**config.mk**
```make
export PLATFORM = ihp-sg13g2
export DESIGN_NAME = lane_rotate_engine
export DESIGN_NICKNAME = d
export VERILOG_FILES = /design/src/rtl/lane_rotate_engine.sv
export SDC_FILE = /design/constraint.sdc
export NUM_CORES = 2
export LEC_CHECK = 0
export BUFFER_PORTS_ARGS = -buffer_cell sg13g2_buf_2
export CAP_MARGIN = 20
export CORE_ASPECT_RATIO = 0.8
export CORE_MARGIN = 20
export CORE_UTILIZATION = 55
export CTS_BUF_LIST = sg13g2_buf_8
export DETAILED_ROUTE_END_ITERATION = 8
export PLACE_DENSITY = 0.85
export SETUP_SLACK_MARGIN = 0.4
export SYNTH_ARGS = -nofsm -noshare
export SYNTH_HDL_FRONTEND = slang
export SYNTH_SLANG_ARGS = --single-unit
```
**constraint.sdc**
```tcl
create_clock -name clk -period 1.7 [get_ports clk]
set_input_delay 0.425 -clock clk [delete_from_list [all_inputs] [get_ports clk]]
set_output_delay 0.425 -clock clk [all_outputs]
set_load 0.05 [all_outputs]
```
**src/rtl/lane_rotate_engine.sv**
```systemverilog
// rtl/lane_rotate_engine.sv - slice-serial per-lane rotation engine (two DEPTH-cycle phases).
// Optional inverse rotation is compiled in with macro LANE_ROTATE_INVERSE_EN.
module lane_rotate_engine #(
  parameter int DEPTH  = 64,
  parameter int ADDR_W = $clog2(DEPTH)
) (
  input  logic              clk,
  input  logic              rst,
  input  logic              rotate_en,
  input  logic              mode_inv,
  output logic [ADDR_W-1:0] cnt_value,
  input  logic [24:0]       line_in,
  output logic              write_enable,
  output logic [24:0]       write_value,
  output logic              busy,
  output logic              done
);

  typedef enum logic [1:0] {S_IDLE, S_LOAD, S_WRITE, S_DONE} state_t;

  // Rotation offsets indexed by lane 5y+x.
  localparam int ROT [25] = '{ 0,  1, 62, 28, 27,
                              36, 44,  6, 55, 20,
                               3, 10, 43, 25, 39,
                              41, 45, 15, 21,  8,
                              18,  2, 61, 56, 14};

  state_t            state_q, state_d;
  logic [ADDR_W-1:0] cnt_q, cnt_d;
  logic              en_prev_q;
  logic              start;
  logic              last;
  logic [24:0]       buf_q [DEPTH];
  logic [24:0]       rot_bits;

  assign start = rotate_en & ~en_prev_q;
  assign last  = (cnt_q == ADDR_W'(DEPTH - 1));

  always_ff @(posedge clk or negedge rst) begin
    if (!rst) begin
      state_q   <= S_IDLE;
      cnt_q     <= '0;
      en_prev_q <= 1'b0;
    end else begin
      state_q   <= state_d;
      cnt_q     <= cnt_d;
      en_prev_q <= rotate_en;
    end
  end

  always_comb begin
    state_d = state_q;
    cnt_d   = '0;
    case (state_q)
      S_IDLE:  if (start) state_d = S_LOAD;
      S_LOAD: begin
        cnt_d = cnt_q + 1'b1;
        if (last) state_d = S_WRITE;
      end
      S_WRITE: begin
        cnt_d = cnt_q + 1'b1;
        if (last) state_d = S_DONE;
      end
      S_DONE:  state_d = S_IDLE;
      default: state_d = S_IDLE;
    endcase
  end

  always_comb begin
    cnt_value    = '0;
    write_enable = 1'b0;
    write_value  = '0;
    busy         = 1'b0;
    done         = 1'b0;
    case (state_q)
      S_LOAD: begin
        cnt_value = cnt_q;
        busy      = 1'b1;
      end
      S_WRITE: begin
        cnt_value    = cnt_q;
        write_enable = 1'b1;
        write_value  = rot_bits;
        busy         = 1'b1;
      end
      S_DONE: begin
        busy = 1'b1;
        done = 1'b1;
      end
      default: ;
    endcase
  end

  // Slice buffer is deliberately left out of reset; an aborted run leaves stale data.
  always_ff @(posedge clk) begin
    if (state_q == S_LOAD) buf_q[cnt_q] <= line_in;
  end

`ifdef LANE_ROTATE_INVERSE_EN
  logic mode_q;

  always_ff @(posedge clk or negedge rst) begin
    if (!rst) begin
      mode_q <= 1'b0;
    end else if (state_q == S_IDLE && start) begin
      mode_q <= mode_inv;
    end
  end
`else
  logic unused_mode_inv;
  assign unused_mode_inv = mode_inv;
`endif

  // Index arithmetic wraps at ADDR_W bits, which is modulo DEPTH for power-of-two depths.
  for (genvar l = 0; l < 25; l++) begin : g_lane
    localparam logic [ADDR_W-1:0] RL = ADDR_W'(ROT[l] % DEPTH);
    logic [ADDR_W-1:0] idx;
`ifdef LANE_ROTATE_INVERSE_EN
    assign idx = mode_q ? (cnt_q + RL) : (cnt_q - RL);
`else
    assign idx = cnt_q - RL;
`endif
    assign rot_bits[l] = buf_q[idx][l];
  end

endmodule

```
==> run_results.csv <==
group,metric,value,unit
outcome,status,"finished with violations",
outcome,violations,"fanout limit, setup timing",
global_routing,grt-ovfl-total,0,
routing,wl_metal4,41.7,mm
sta,fin_ws,-1.38,ns
cells_and_area,final-seq-area,78800,um^2
cts,h-tree-depth,5,
cells_and_area,drive_above_1_share,17.0,%
routing,wl_metal2,172,mm
routing,final_antenna_net_count,0,
setup_path,worstRegToRegCells,14,
placed_design,hpwlAfterDp,291,mm
min_path,holdCritPathClass,"input port to register",
job,maxCapViolCount,0,
sta,hold_ws,0.162,ns
setup_path,worst_ep_required_time,1.27,ns
sta,min_period,3.08,ns
cells_and_area,multi_input_area,54700,um^2
synth,synth_flop_cell,"dfrbpq_1",
synth,yosysUniqueCellTypes,40,
global_routing,antenna_found_initial,0,
die,die_area,304000,um^2
cts,root_buffer,"buf_8",
min_path,hold_depth,2,
power,power_frac_comb,38.3,%
power,p_seq_share,48.5,%
sta,skew,0.0354,ns
sta,drv_slew,0,
global_routing,grt_start_max_net_pins,17,
setup_path,worstSetupPathType,"register to primary output",
die,die_x,611,um
global_routing,grt_pass1_vias,60300,
sta,timing.fmax,325,MHz
sta,relSlewSlack,81.9,%
routing,wl_metal3,181,mm
setup_path,crit_path_start,"cnt_q[2]",
synth,netlist_area,143000,um^2
setup_path,timing.rr.start,"cnt_q[0]",
routing,num_vias,61100,
routing,drc,0,
power,p_sw,46.5,mW
routing,vias_per_cell,6.84,
power,leakagePower,6710,nW
cells_and_area,syn_to_final_growth,24.5,%
cts,cts_tree,"done",
sta,drv_fanout,2,
power,p_int,115,mW
sta,final.period_utilization,181,%
sta,setup_viol,1432,
power,total_power,161,mW
routing,totalWireLength,399,mm
cells_and_area,num-nets-final,8948,
cts,cts.path.max_buffers,4,
setup_path,crit_path_end_kind,"primary output",
routing,dr.pass1.iters,5,
global_routing,grt_pass1_wl,541,mm
die,row_count,120,
placed_design,portBuffers,61,
synth,synth_warnings,1,
setup_path,regToRegEndpoint,"buf_q[3][7]",
cells_and_area,fill_cells,10000,
min_path,min_to,"buf_q[22][9]",
die,core,259000,um^2
min_path,min_from,"line_in[9]",
sta,tightest_slew,0.455,ns
synth,syn_area_per_cell,24.3,um^2
power,ir_worst_vdd,17.8,mV
sta,rsz0062_at_grt,"true",
setup_path,critPathLaunchType,"register",
placed_design,gp_congestion,0.564,
power,clock_power_share,13.2,%
cells_and_area,final_common_cell,"mux2_1",
sta,finalHoldViolCount,0,
setup_path,path_max_fanout,7,
synth,ys_ff_latch,1609,
die,io_pins,63,
routing,drt_iter0_markers,6129,
cts,clk_pin_slew_worst_paths,0.04,ns
setup_path,regToRegSetupSlack,-0.27,ns
synth,yosysSeqAreaShare,55.0,%
cts,cts_sinks,1609,
routing,routedWlPerCell,44.6,um
power,swShare,28.8,%
synth,synthCells,5904,
cells_and_area,final_cell_mix,"mux2_1, dfrbpq_1, tiehi",
setup_path,cp.arrival,2.65,ns
cts,cts_buffers,251,
die,die_h,497,um
global_routing,grt_usage,15.9,%
die,start_util,55.4,%
power,p_per_area,904,nW/um^2
die,taps,0,
cts,clock_latency,0.53,ns
-- cells in the mapped netlist, types with 56 or more instances --
master	n	area, um^2
nand2_1	152	1100
buf_8	219	5170
mux4_1	166	6320
o21ai_1	273	2480
mux2_1	1747	31700
a221oi_1	124	1800
a22oi_1	212	2300
buf_2	82	744
nor2_1	173	1260
dfrbpq_1	1609	78800
nand3_1	61	553
nand2b_1	102	925
a21oi_1	195	1770
inv_1	56	305
buf_1	191	1390
buf_4	183	2660
and2_1	67	608
-- power groups by stage --
stage / combinational (mW) / sequential [mW] / clock (mW)
global route: 63.6 / 79.1 / 22.3
finish: 61.8 / 78.3 / 21.3
CTS: 57.0 / 77.8 / 20.9
global placement: 52.5 / 77.5 / 0
detailed placement: 53.8 / 78.3 / 0
floorplan: 35.3 / 75.8 / 0
-- area by class of cell --
cell class	count	share of cell area, %
antenna	6	0.0183
sequential	1609	44.1
clock inverter	2	0.0102
inverter	58	0.214
tie	1600	6.50
timing repair buffer	1845	15.1
clock buffer	261	3.45
multi-input combinational	3554	30.6
-- stage by stage --
step | cells | setup slack (ns) | setup TNS [ns] | util, % | area (um^2)
after floorplan | 7503 | -0.301 | -2.48 | - | 157000
after global placement | 8550 | -0.815 | -227.59 | 64.7 | 167000
after detailed placement | 8550 | -0.825 | -252.89 | 64.7 | 167000
after CTS | 8878 | -1.20 | -77.27 | 68.3 | 177000
after global routing | 8929 | -1.45 | -244.67 | 69.0 | 179000
final | 8935 | -1.38 | -195.44 | 69.0 | 179000
-- flip-flops by register name, summed over array words and instances (netlist names) --
signal / count
buf_q: 1600
cnt_q: 6
en_prev_q: 1
state_q: 2
-- cell families (layout without fill, tap and decap cells) --
family	Yosys count	after routing	share of synthesized area (%)
xor+xnor	43	43	0.435
mux	1914	1914	26.5
compound gates	857	857	6.29
simple gates	740	740	4.41
buf+inv	740	2166	7.38
flops	1609	1609	55.0
other cells	1	1606	0.00506
-- worst max path at each step --
stage                      end  slack, ns
6_report       write_value[18]      -1.38
4_1_cts        write_value[18]      -1.20
3_3_place_gp    write_value[5]      -0.82
3_5_place_dp   write_value[13]      -0.82
2_1_floorplan   write_value[5]      -0.30
5_1_grt        write_value[18]      -1.45
-- critical path: stages (launching register included) --
cell	delay, ns
dfrbpq_2	0.23
buf_8	0.11
buf_1	0.09
buf_2	0.09
and2_2	0.10
buf_2	0.13
buf_8	0.11
nand3_1	0.06
o21ai_1	0.09
nor4_1	0.23
o21ai_1	0.17
a221oi_1	0.42
buf_2	0.19
buf_8	0.09
-- per-layer routing --
layer / up-vias / part of all wire, % / GRT usage (%)
Metal1: 27300 / - / -
Metal2: 29100 / 43 / 34.6
Metal3: 4414 / 45 / 27.4
Metal4: 336 / 10 / 2.31
Metal5: - / 1.2 / 0.284
-- what timing repair did --
| item | in CTS | in global routing |
|---|---|---|
| setup endpoints to repair | 1639 | 1638 |
| pin swaps | 100 | 114 |
| hold buffers | 2 | 0 |
| endpoints found under the hold margin | 2 | 0 |
| gates resized for setup | 379 | 197 |
| setup buffers | 63 | 51 |
No activity file was read; power rests on OpenSTA's default activity.
